$ cat config.mk
export PLATFORM = ihp-sg13g2
export DESIGN_NAME = seq_divider
export DESIGN_NICKNAME = d
export VERILOG_FILES = /design/src/rtl/seq_divider_pkg.sv /design/src/rtl/seq_divider_div_step.sv /design/src/rtl/seq_divider.sv
export SDC_FILE = /design/constraint.sdc
export NUM_CORES = 1
export LEC_CHECK = 0
export ABC_CLOCK_PERIOD_IN_PS = 3250
export BUFFER_PORTS_ARGS = -buffer_cell sg13g2_buf_2
export CORE_MARGIN = 24
export CORE_UTILIZATION = 39
export CTS_CLUSTER_DIAMETER = 30
export DETAILED_ROUTE_END_ITERATION = 8
export GPL_TIMING_DRIVEN = 0
export PLACE_DENSITY_LB_ADDON = 0.1
export SETUP_SLACK_MARGIN = 0.5
export SLEW_MARGIN = 20
export SYNTH_ARGS = -nofsm -noshare
export SYNTH_HDL_FRONTEND = slang
export SYNTH_SLANG_ARGS = --single-unit
$ cat constraint.sdc
create_clock -name clk -period 3.25 [get_ports clk]
set_clock_uncertainty 0.15 [all_clocks]
set_input_delay 0.4875 -clock clk [delete_from_list [all_inputs] [get_ports clk]]
set_output_delay 0.4875 -clock clk [all_outputs]
set_load 0.1 [all_outputs]
$ cat src/rtl/seq_divider_pkg.sv
// Shared definitions for the sequential MIPS DIV/DIVU divider: default width
// and the controller state encoding.
package seq_divider_pkg;

    localparam int DIV_WIDTH_DEFAULT = 32;

    typedef enum logic [1:0] {
        DIV_IDLE = 2'd0,
        DIV_CALC = 2'd1,
        DIV_FIX  = 2'd2
    } div_state_e;

endpackage

$ cat src/rtl/seq_divider_div_step.sv
// Combinational N-bit trial subtractor (diff = a - b) built as a borrow-ripple
// chain of full-subtractor cells; bout set means a < b.
module div_step #(
    parameter int N = 33
) (
    output logic [N-1:0] diff,
    output logic         bout,
    input  logic [N-1:0] a,
    input  logic [N-1:0] b
);

    logic [N:0] borrow;

    assign borrow[0] = 1'b0;

    for (genvar i = 0; i < N; i++) begin : g_cell
        assign diff[i]       = a[i] ^ b[i] ^ borrow[i];
        assign borrow[i + 1] = (~a[i] & b[i]) | (~(a[i] ^ b[i]) & borrow[i]);
    end

    assign bout = borrow[N];

endmodule

$ cat src/rtl/seq_divider.sv
// Multi-cycle restoring divider for MIPS DIV/DIVU: one trial subtract per cycle,
// magnitudes in, sign fix-up at the end; quotient -> LO, remainder -> HI.
module seq_divider
    import seq_divider_pkg::*;
#(
    parameter int WIDTH = DIV_WIDTH_DEFAULT,
    parameter int CNT_W = 6
) (
    input  logic             clk,
    input  logic             rst,
    input  logic             start,
    input  logic             is_signed,
    input  logic [WIDTH-1:0] dividend,
    input  logic [WIDTH-1:0] divisor,
    output logic             busy,
    output logic             done,
    output logic [WIDTH-1:0] quotient,
    output logic [WIDTH-1:0] remainder,
    output logic             div_zero,
    output div_state_e       state
);

    // Handshake: start is taken only in IDLE with busy low; busy stays high for
    // the CALC and FIX cycles, then done pulses for one cycle with the results.
    div_state_e       state_q, state_d;
    logic [CNT_W-1:0] cnt_q, cnt_d;
    logic [WIDTH-1:0] dvd_q, dvd_d;
    logic [WIDTH-1:0] dsr_q, dsr_d;
    logic [WIDTH-1:0] p_q, p_d;
    logic             neg_quo_q, neg_quo_d;
    logic             neg_rem_q, neg_rem_d;
    logic             dz_q, dz_d;
    logic             busy_q, busy_d;
    logic             done_q, done_d;
    logic [WIDTH-1:0] quo_q, quo_d;
    logic [WIDTH-1:0] rem_q, rem_d;
    logic             dzo_q, dzo_d;

    logic [WIDTH:0]   shift;
    logic [WIDTH:0]   trial_diff;
    logic             trial_bout;
    logic             step_ok;

    function automatic logic [WIDTH-1:0] negate(input logic [WIDTH-1:0] x);
        return ~x + WIDTH'(1);
    endfunction

    assign shift = {p_q, dvd_q[WIDTH-1]};

    div_step #(
        .N(WIDTH + 1)
    ) u_step (
        .diff(trial_diff),
        .bout(trial_bout),
        .a   (shift),
        .b   ({1'b0, dsr_q})
    );

    // A successful trial never leaves its top bit set; folding it in keeps every bit used.
    assign step_ok = ~trial_bout & ~trial_diff[WIDTH];

    always_comb begin
        state_d   = state_q;
        cnt_d     = cnt_q;
        dvd_d     = dvd_q;
        dsr_d     = dsr_q;
        p_d       = p_q;
        neg_quo_d = neg_quo_q;
        neg_rem_d = neg_rem_q;
        dz_d      = dz_q;
        busy_d    = busy_q;
        done_d    = 1'b0;
        quo_d     = quo_q;
        rem_d     = rem_q;
        dzo_d     = dzo_q;
        case (state_q)
            DIV_IDLE: begin
                if (start && !busy_q) begin
                    state_d   = DIV_CALC;
                    busy_d    = 1'b1;
                    dvd_d     = (is_signed && dividend[WIDTH-1]) ? negate(dividend) : dividend;
                    dsr_d     = (is_signed && divisor[WIDTH-1]) ? negate(divisor) : divisor;
                    neg_quo_d = is_signed && (dividend[WIDTH-1] ^ divisor[WIDTH-1]);
                    neg_rem_d = is_signed && dividend[WIDTH-1];
                    dz_d      = (divisor == '0);
                    p_d       = '0;
                    cnt_d     = '0;
                end
            end
            DIV_CALC: begin
                p_d   = step_ok ? trial_diff[WIDTH-1:0] : shift[WIDTH-1:0];
                dvd_d = {dvd_q[WIDTH-2:0], step_ok};
                cnt_d = cnt_q + CNT_W'(1);
                if (cnt_d == CNT_W'(WIDTH)) begin
                    state_d = DIV_FIX;
                end
            end
            DIV_FIX: begin
                state_d = DIV_IDLE;
                busy_d  = 1'b0;
                done_d  = 1'b1;
                dzo_d   = dz_q;
                // Divide by zero: the partial remainder already holds |dividend|,
                // so restoring its sign gives back the original dividend.
                quo_d   = dz_q ? '1 : (neg_quo_q ? negate(dvd_q) : dvd_q);
                rem_d   = neg_rem_q ? negate(p_q) : p_q;
            end
            default: begin
                state_d = DIV_IDLE;
                busy_d  = 1'b0;
            end
        endcase
    end

    always_ff @(posedge clk) begin
        if (rst) begin
            state_q   <= DIV_IDLE;
            cnt_q     <= '0;
            dvd_q     <= '0;
            dsr_q     <= '0;
            p_q       <= '0;
            neg_quo_q <= 1'b0;
            neg_rem_q <= 1'b0;
            dz_q      <= 1'b0;
            busy_q    <= 1'b0;
            done_q    <= 1'b0;
            quo_q     <= '0;
            rem_q     <= '0;
            dzo_q     <= 1'b0;
        end else begin
            state_q   <= state_d;
            cnt_q     <= cnt_d;
            dvd_q     <= dvd_d;
            dsr_q     <= dsr_d;
            p_q       <= p_d;
            neg_quo_q <= neg_quo_d;
            neg_rem_q <= neg_rem_d;
            dz_q      <= dz_d;
            busy_q    <= busy_d;
            done_q    <= done_d;
            quo_q     <= quo_d;
            rem_q     <= rem_d;
            dzo_q     <= dzo_d;
        end
    end

    assign busy      = busy_q;
    assign done      = done_q;
    assign quotient  = quo_q;
    assign remainder = rem_q;
    assign div_zero  = dzo_q;
    assign state     = state_q;

endmodule
==> flow_summary.yaml, run 1 <==
outcome:
  status: "complete, but fails checks"
  failed_checks: "max-fanout violations, negative setup slack"
layout:
  layout_common_cells: "buf_1 (308), nor2_1 (208), buf_2 (175)"
  nets: 2295
  antenna_cells: 0
  nFillCells: 3322
  drive_gt1_share_pct: 14.9
  fin_util_pct: 51.9
  mostFrequentLayoutCell: "buf_1"
  final_area_um2: 28900
  areaGrowthSynthToFinish_pct: 31.6
timing:
  fin_crit_ns: 3.39
  slew_violations: 0
  fin_ws_ns: -0.139
  fin_crit_sh_pct: 104
  report.final.setup_viol: 3
  hold_viol_final: 0
  rsz0062_at_grt: "yes"
  worst_pin_slew_ns: 0.510
  slew_headroom_pct: 79.7
  max_freq_mhz: 295
  drv_fanout: 1
logic_synthesis:
  muxShareOfSynthArea_pct: 0
  synth-warning-count: 1
  seq_area_frac_synth_pct: 38.9
  synth_comb_area_leader: "simple AND/OR/NAND/NOR gates"
  synth_compound_area_share_pct: 14.6
  synth-seq-cells: 174
  synth-simple-area-share_pct: 29.7
  synth_ff_type: "dfrbpq_1"
  syn-instance-count: 1619
  netlist_area_um2: 21900
  synth_cell_types: 34
  synthXorXnorAreaFrac_pct: 9.99
  avgSynthCellArea_um2: 13.5
placement:
  dpl_cell_area_um2: 25100
  io_buffers: 134
  dp_hpwl_mm: 48.4
  gp_congestion: 0.541
  pre_cts_ws_ns: -0.490
floorplan:
  rows: 62
  fp.dieW_um: 285
  taps: 0
  core_area_um2: 55600
  ios: 137
  die_area_um2: 81300
  fp.dieH_um: 285
  start_util_pct: 39.5
min_path:
  hold_class: "reg -> reg"
  hp-start: "cnt_q[5]$_SDFFE_PP0P_"
  min_to: "state[1]$_SDFFE_PP0P_"
  hold_depth: 1
critical_path:
  crit_path_end_kind: "flop"
  cp.arrival_ns: 3.47
  required_ns: 3.33
  worst_path_max_delay_cell: "nor4_2"
  r2r-start: "p_q[4]$_SDFFE_PP0P_"
  crit_path_frequent_cell: "buf_1"
  reg2reg_depth: 24
  slowest_delay_ns: 0.18
  critPathMaxFanout: 2
  r2r_end: "p_q[5]$_SDFFE_PP0P_"
  crit_type: "in -> reg"
  rrSetupSlack_ns: 0.05
  start_kind: "input port"
clocking:
  root_buffer: "buf_8"
  numCtsBuffers: 49
  clk_latency_ns: 0.37
  cts.clk_slew.worst_paths_ns: 0.03
  clk_path_buf_depth: 3
  numClockSinks: 174
  cts_tree: "built"
  hold_buffers: 0
  htreeDepth: 5
global_route:
  grtUsageTotal_pct: 9.92
  grt_overflow: 0
  antenna_found_initial: 0
  grt_pass1_wl_mm: 91.9
  grt_pass1_vias: 12856
  grt_max_degree: 17
power:
  power_mw: 6.43
  ir_drop_mv: 5.44
  powerDensity_nw_per_um2: 223
  cellLeakagePower_nw: 1820
route:
  dr.pass1.iters: 5
  vias_per_cell: 5.81
  wl_per_cell_um: 28.3
  drt-initial-drc-count: 801
  ant_nets: 0
  num_vias: 13010
  post-route-drc-count: 0
  totalWireLength_mm: 63.3
run:
  maxCapViolations: 0
## registers in the layout (all words and copies together) (netlist names)
| register | cells |
|---|---|
| dsr_q | 32 |
| dvd_q | 32 |
| p_q | 32 |
| quotient | 32 |
| remainder | 32 |
| cnt_q | 6 |
| state | 2 |
| busy | 1 |
| div_zero | 1 |
| done | 1 |
| dz_q | 1 |
| neg_quo_q | 1 |
| neg_rem_q | 1 |
## cell usage after synthesis (11+ instances only)
| cell | instances | area (um2) |
|---|---|---|
| nor2_1 | 213 | 1550 |
| nand2_1 | 176 | 1280 |
| dfrbpq_1 | 174 | 8520 |
| o21ai_1 | 165 | 1500 |
| buf_1 | 124 | 900 |
| nor3_1 | 115 | 1040 |
| a21oi_1 | 112 | 1020 |
| xnor2_1 | 100 | 1450 |
| nand3_1 | 69 | 626 |
| inv_1 | 53 | 288 |
| xor2_1 | 51 | 740 |
| nor2b_1 | 46 | 417 |
| a22oi_1 | 41 | 445 |
| nand2b_1 | 31 | 281 |
| and2_1 | 20 | 181 |
| or2_1 | 18 | 163 |
| nand4_1 | 14 | 152 |
| buf_2 | 13 | 118 |
| or4_1 | 11 | 160 |
## worst max-delay path: cells and delay by family
family	cells	cell delay [ns]
xor gates and xnor gates	1	0.10
and+or+nand+nor	5	0.53
buffers and inverters	34	2.35
## per-layer routing
| layer | up-vias | global-route usage, % | share of wire [%] | wire length, um |
|---|---|---|---|---|
| Metal1 | 6621 | - | - | - |
| Metal2 | 5931 | 23.8 | 50 | 31600 |
| Metal3 | 447 | 16.1 | 44 | 27900 |
| Metal4 | 11 | 0.586 | 5.8 | 3650 |
| Metal5 | - | 0 | 0.30 | 188 |
## report_power, final
group          switching (mW)  internal [mW]
Sequential             0.0553           3.01
Combinational           0.646          0.486
Clock                   0.757           1.47
## through the flow
| step | std cells | hold slack [ns] | setup TNS [ns] |
|---|---|---|---|
| global route | 2239 | 0.141 | -3.60 |
| detailed placement | 2016 | 0.118 | -11.22 |
| CTS | 2196 | 0.124 | 0 |
| global placement | 1926 | 0.114 | -1.92 |
| floorplan | 1792 | 0.101 | 0 |
| finish | 2239 | 0.125 | -0.283 |
## area by class of cell
type                            instances  area [um2]  area share [%]
Clock buffer                           49        1500            5.21
Timing Repair Buffer                  384        3750            13.0
Multi-Input combinational cell       1243       12100            42.0
Tie cell                              174        1260            4.37
Inverter                               53         288           0.999
Buffer                                148        1330            4.59
Clock inverter                         14        76.2           0.264
Sequential cell                       174        8530            29.5
## worst max-delay path by stage
stage | startpoint | to | slack, ns | depth (start not counted)
after global placement | divisor[0] | dsr_q[31]$_SDFFE_PP0P_ | -0.50 | 18
final | divisor[3] | dsr_q[5]$_SDFFE_PP0P_ | -0.14 | 40
after global routing | divisor[1] | dsr_q[6]$_SDFFE_PP0P_ | -0.29 | 40
after detailed placement | divisor[0] | dsr_q[31]$_SDFFE_PP0P_ | -0.49 | 18
after floorplan | divisor[0] | dsr_q[31]$_SDFFE_PP0P_ | 0.44 | 17
after CTS | p_q[5]$_SDFFE_PP0P_ | p_q[4]$_SDFFE_PP0P_ | 0.13 | 24
## cell families (layout without fill, tap and decap cells)
| group | Yosys count | in the layout |
|---|---|---|
| compound gates | 335 | 335 |
| xor+xnor | 151 | 151 |
| buf+inv | 201 | 648 |
| flops | 174 | 174 |
| other cells | 1 | 174 |
| simple gates | 757 | 757 |
## what timing repair did
item | in CTS | in global routing
resized for setup | 60 | 90
pin swaps | 84 | 65
setup endpoints to repair | 58 | 65
setup buffers | 117 | 43
cloned | 0 | 0
No activity file was read; power rests on OpenSTA's default activity.
==> run 2: changes to the inputs <==
--- a/config.mk
+++ b/config.mk
@@ -7,6 +7,7 @@
 export LEC_CHECK = 0
 export ABC_CLOCK_PERIOD_IN_PS = 3250
 export BUFFER_PORTS_ARGS = -buffer_cell sg13g2_buf_2
+export CORE_ASPECT_RATIO = 1.2
 export CORE_MARGIN = 24
 export CORE_UTILIZATION = 39
 export CTS_CLUSTER_DIAMETER = 30
@@ -17,4 +18,5 @@
 export SLEW_MARGIN = 20
 export SYNTH_ARGS = -nofsm -noshare
 export SYNTH_HDL_FRONTEND = slang
+export SYNTH_HIERARCHICAL = 1
 export SYNTH_SLANG_ARGS = --single-unit
==> flow_summary.yaml, run 2 <==
critical_path:
  crit_type: "reg -> reg"
  slowest_delay_ns: 0.22
  crit_path_end_kind: "flop"
  worst_path_max_delay_cell: "dfrbpq_2"
  start_kind: "flop"
  required_ns: 3.36
  crit_family: "buffers and inverters"
  cp_num_buf_inv: 37
  critPathMaxFanout: 4
  crit_path_frequent_cell: "buf_1"
  cp.arrival_ns: 3.74
global_route:
  grtUsageTotal_pct: 11.4
  grt_pass1_vias: 14398
  grt_pass1_wl_mm: 112
  grt_overflow: 0
  grt_util_metal3_pct: 16.9
  grt_max_degree: 17
  grt_use_metal2_pct: 29.4
  antenna_found_initial: 0
  grt.busiest_layer: "Metal2"
  grt_use_metal4_pct: 0.677
layout:
  layoutNonFillerInstCount: 2352
  layout_common_cells: "buf_1 (355), buf_2 (183), tiehi (174)"
  mostFrequentLayoutCell: "buf_1"
  multi_input_area_um2: 13700
  nets: 2408
  drive_gt1_share_pct: 12.5
  antenna_cells: 0
  areaGrowthSynthToFinish_pct: 26.9
  nFillCells: 3612
  seq_area_um2: 8540
floorplan:
  die_area_um2: 87200
  start_util_pct: 39.9
  rows: 70
  taps: 0
  fp.dieH_um: 319
  ios: 137
  fp.dieW_um: 274
  core_area_um2: 59700
logic_synthesis:
  ys_top_cells_by_count: "dfrbpq_1 (174), nor2_1 (152), buf_1 (148)"
  synth_ff_type: "dfrbpq_1"
  synth-warning-count: 4
  synth-simple-area-share_pct: 31.4
  netlist_area_um2: 23800
  syn-instance-count: 1722
  synth_compound_area_share_pct: 15.0
  yosysMostFrequentCell: "dfrbpq_1"
  synthTopCellsByArea: "dfrbpq_1 (36%), o21ai_1 (5.2%), nor2_1 (4.6%), mux2_1 (4.6%), buf_1 (4.5%)"
  synthXorXnorAreaFrac_pct: 6.22
  synth-seq-cells: 174
  yosys.area.top_type: "dfrbpq_1"
  synth_top_cell_area_share_pct: 35.8
  synth_cell_types: 38
  muxShareOfSynthArea_pct: 4.57
  seq_area_frac_synth_pct: 35.8
  avgSynthCellArea_um2: 13.8
  synth_comb_area_leader: "simple AND/OR/NAND/NOR gates"
timing:
  hold_viol_final: 0
  slew_violations: 0
  report.final.setup_viol: 33
  rsz0062_at_grt: "yes"
  fin_crit_ns: 3.64
  drv_fanout: 1
  max_freq_mhz: 275
  fin_crit_sh_pct: 112
  fin_ws_ns: -0.385
  worst_pin_slew_ns: 0.424
  slew_headroom_pct: 83.1
  holdWs_ns: 0.130
route:
  drt-initial-drc-count: 1144
  wl_per_cell_um: 33.3
  ant_nets: 0
  vias_per_cell: 6.52
  totalWireLength_mm: 78.3
  post-route-drc-count: 0
  dr.pass1.iters: 5
  num_vias: 15330
power:
  ir_drop_mv: 5.34
  cellLeakagePower_nw: 1980
  powerDensity_nw_per_um2: 211
outcome:
  status: "complete, but fails checks"
  failed_checks: "max-fanout violations, negative setup slack"
placement:
  io_buffers: 125
  dp_hpwl_mm: 61.6
  dp.cells: 2136
  pre_cts_ws_ns: -0.445
  gp_congestion: 0.504
min_path:
  hold_class: "reg -> reg"
clocking:
  clk_path_buf_depth: 3
  cts_tree: "built"
  htreeDepth: 5
  clk_latency_ns: 0.38
  root_buffer: "buf_8"
  numClockSinks: 174
  cts.clk_slew.worst_paths_ns: 0.03
  numCtsBuffers: 49
run:
  maxCapViolations: 0
run 2: repair_timing:
action,4_1_cts,5_1_grt
setup buffers,138,15
setup endpoints to repair,33,33
gates resized for setup,52,46
hold buffers,0,0
pin swaps,18,11
run 2: cell type report:
type / count / area share (%)
multi-input combinational: 1321 / 45.3
sequential: 174 / 28.2
timing repair buffer: 392 / 11.3
clock buffer: 49 / 4.97
buffer: 168 / 4.66
tie: 177 / 4.25
inverter: 57 / 1.03
clock inverter: 14 / 0.252
run 2: metrics by stage:
step | setup TNS, ns | area, um2 | total power, mW | utilization (%)
floorplan | 0 | 25100 | 3.68 | -
global route | -8.91 | 30200 | 6.59 | 50.7
CTS | 0 | 30000 | 6.33 | 50.3
detailed placement | -11.64 | 27100 | 4.00 | 45.4
global placement | -5.54 | 26300 | 3.94 | 44.0
finish | -2.84 | 30200 | 6.39 | 50.7
run 2: worst paths after layout:
path,from,to,slack [ns],cells past startpoint
min reg2reg,remainder[12]$_SDFFE_PP0P_,remainder[12]$_SDFFE_PP0P_,0.13,2
max,p_q[4]$_SDFFE_PP0P_,p_q[5]$_SDFFE_PP0P_,-0.39,42
max reg2reg,p_q[4]$_SDFFE_PP0P_,p_q[5]$_SDFFE_PP0P_,-0.39,42
min,remainder[12]$_SDFFE_PP0P_,remainder[12]$_SDFFE_PP0P_,0.13,2
run 2: routing by layer:
metal   part of all wire [%]  vias up  routed length [um]
Metal5                  0.10        -                  78
Metal4                   8.3       11                6500
Metal3                    42      775               32500
Metal2                    50     7228               39200
Metal1                     -     7316                   -
run 2: cell families after synthesis:
group           count (synthesis)
compound gates                360
xor+xnor                      102
buf+inv                       225
flops                         174
mux                            60
other cells                     2
simple gates                  799
run 2: where the power goes:
part,switching (mW),total [mW],internal (mW)
sequential,0.0590,3.05,2.99
combinational,0.653,1.10,0.444
clock,0.761,2.24,1.48
total,1.47,6.39,4.91
run 2: worst min-delay path, cell delays in order, from the launching register on:
cell      delay, ns
dfrbpq_1       0.17
nand2_1        0.03
o21ai_1        0.04
==> run 3: changes to the inputs <==
--- a/config.mk
+++ b/config.mk
@@ -13,10 +13,11 @@
 export CTS_CLUSTER_DIAMETER = 30
 export DETAILED_ROUTE_END_ITERATION = 8
 export GPL_TIMING_DRIVEN = 0
-export PLACE_DENSITY_LB_ADDON = 0.1
+export PLACE_DENSITY_LB_ADDON = 0.12
 export SETUP_SLACK_MARGIN = 0.5
 export SLEW_MARGIN = 20
 export SYNTH_ARGS = -nofsm -noshare
 export SYNTH_HDL_FRONTEND = slang
 export SYNTH_HIERARCHICAL = 1
 export SYNTH_SLANG_ARGS = --single-unit
+export TNS_END_PERCENT = 20
==> flow_summary.yaml, run 3 (synthesized netlist as in run 2, its figures left out) <==
placement:
  gp_congestion: 0.512
  io_buffers: 125
  pre_cts_ws_ns: -0.433
  dp_hpwl_mm: 61.6
  dpl_cell_area_um2: 27100
  dp.cells: 2136
layout:
  layout_common_cells: "buf_1 (352), tiehi (174), dfrbpq_1 (164)"
  antenna_cells: 0
  drive_gt1_share_pct: 11.8
  mostFrequentLayoutCell: "buf_1"
  fin_util_pct: 50.5
  final_area_um2: 30100
  nets: 2378
  layoutNonFillerInstCount: 2322
  areaGrowthSynthToFinish_pct: 26.5
critical_path:
  reg2reg_depth: 38
  required_ns: 3.36
  start_kind: "flop"
  slowest_delay_ns: 0.20
  crit_start: "dsr_q[15]$_SDFFE_PP0P_"
  crit_path_frequent_cell: "buf_1"
  worst_path_max_delay_cell: "dfrbpq_2"
  crit_type: "reg -> reg"
  r2r-start: "dsr_q[15]$_SDFFE_PP0P_"
  cp.arrival_ns: 3.55
  critPathMaxFanout: 2
  crit_path_end_kind: "flop"
run:
  maxCapViolations: 0
timing:
  report.final.setup_viol: 33
  drv_fanout: 1
  fin_ws_ns: -0.191
  slew_headroom_pct: 83.3
  hold_viol_final: 0
  fin_crit_sh_pct: 106
  rsz0062_at_grt: "yes"
  tns_ns: -3.44
  worst_pin_slew_ns: 0.419
  max_freq_mhz: 291
  fin_crit_ns: 3.44
  slew_violations: 0
floorplan:
  rows: 70
  taps: 0
  start_util_pct: 39.9
  ios: 137
  fp.dieH_um: 319
  die_area_um2: 87200
  core_area_um2: 59700
  fp.dieW_um: 274
clocking:
  htreeDepth: 5
  root_buffer: "buf_8"
  hold_buffers: 0
  cts_tree: "built"
  numCtsBuffers: 49
  clk_latency_ns: 0.38
  clk_path_buf_depth: 3
  numClockSinks: 174
  cts.clk_slew.worst_paths_ns: 0.03
route:
  totalWireLength_mm: 78.1
  post-route-drc-count: 0
  num_vias: 15263
  drt-initial-drc-count: 1147
  ant_nets: 0
  vias_per_cell: 6.57
  wl_metal3_mm: 32.5
  wirelength_metal2_mm: 38.8
  dr.pass1.iters: 5
  wl_per_cell_um: 33.6
  wl_metal4_mm: 6.65
  top_layer_used: "Metal5"
min_path:
  hold_class: "reg -> reg"
  hp-start: "remainder[12]$_SDFFE_PP0P_"
  hold_depth: 2
power:
  cellLeakagePower_nw: 1980
  seqPwrFrac_pct: 47.6
  ir_drop_mv: 7.58
  p_int_mw: 4.91
  clkPwrFrac_pct: 35.2
  comb_power_share_pct: 17.2
  p_sw_mw: 1.49
  sw_frac_of_total_pct: 23.2
  powerDensity_nw_per_um2: 212
outcome:
  status: "complete, but fails checks"
  failed_checks: "max-fanout violations, negative setup slack"
global_route:
  grt_pass1_vias: 14216
  grtUsageTotal_pct: 11.3
  grt_max_degree: 17
  grt_overflow: 0
  antenna_found_initial: 0
  grt_pass1_wl_mm: 111
[run 3: power by group through the flow]
stage | sequential, mW | clock, mW | combinational (mW)
2_1_floorplan | 3.06 | 0 | 0.618
3_3_place_gp | 3.08 | 0 | 0.858
3_5_place_dp | 3.08 | 0 | 0.919
4_1_cts | 3.05 | 2.27 | 1.00
5_1_grt | 3.06 | 2.36 | 1.19
6_report | 3.05 | 2.25 | 1.10
[run 3: per-stage QoR]
stage / power (mW) / hold slack, ns
floorplan: 3.68 / 0.133
global placement: 3.94 / 0.123
detailed placement: 4.00 / 0.126
CTS: 6.32 / 0.133
global route: 6.60 / 0.145
finish: 6.40 / 0.128
[run 3: cell type report]
cell class,count,area (um2)
fillers,3665,29600
multi-input cells,1321,13700
flip-flops and latches,174,8540
repair buffers,362,3200
clock buffers,49,1500
plain buffers,168,1470
tie cells,177,1280
inverters,57,310
clock inverters,14,76.2
[run 3: routing by layer]
layer | vias up | global-route usage, %
Metal4 | 17 | 0.706
Metal5 | - | 0.0312
Metal3 | 819 | 16.9
Metal1 | 7264 | -
Metal2 | 7163 | 28.8
[run 3: repair_timing]
action	CTS	global route
setup buffers	70	53
gates resized for setup	47	37
gates cloned	0	0
setup endpoints to repair	33	34
pin swaps	16	24
[run 3: worst paths after layout]
path / end / slack, ns
worst max-delay path: p_q[15]$_SDFFE_PP0P_ / -0.19
worst min-delay path: remainder[12]$_SDFFE_PP0P_ / 0.13
worst max register to register: p_q[15]$_SDFFE_PP0P_ / -0.19
worst min register to register: remainder[12]$_SDFFE_PP0P_ / 0.13
[run 3: worst max-delay path: cells and delay by family, from the launching register on]
family / cells / cell delay [ns]
compound gates: 2 / 0.10
simple gates: 4 / 0.44
mux: 1 / 0.13
xor+xnor: 1 / 0.12
buf+inv: 30 / 2.19
flops: 1 / 0.20
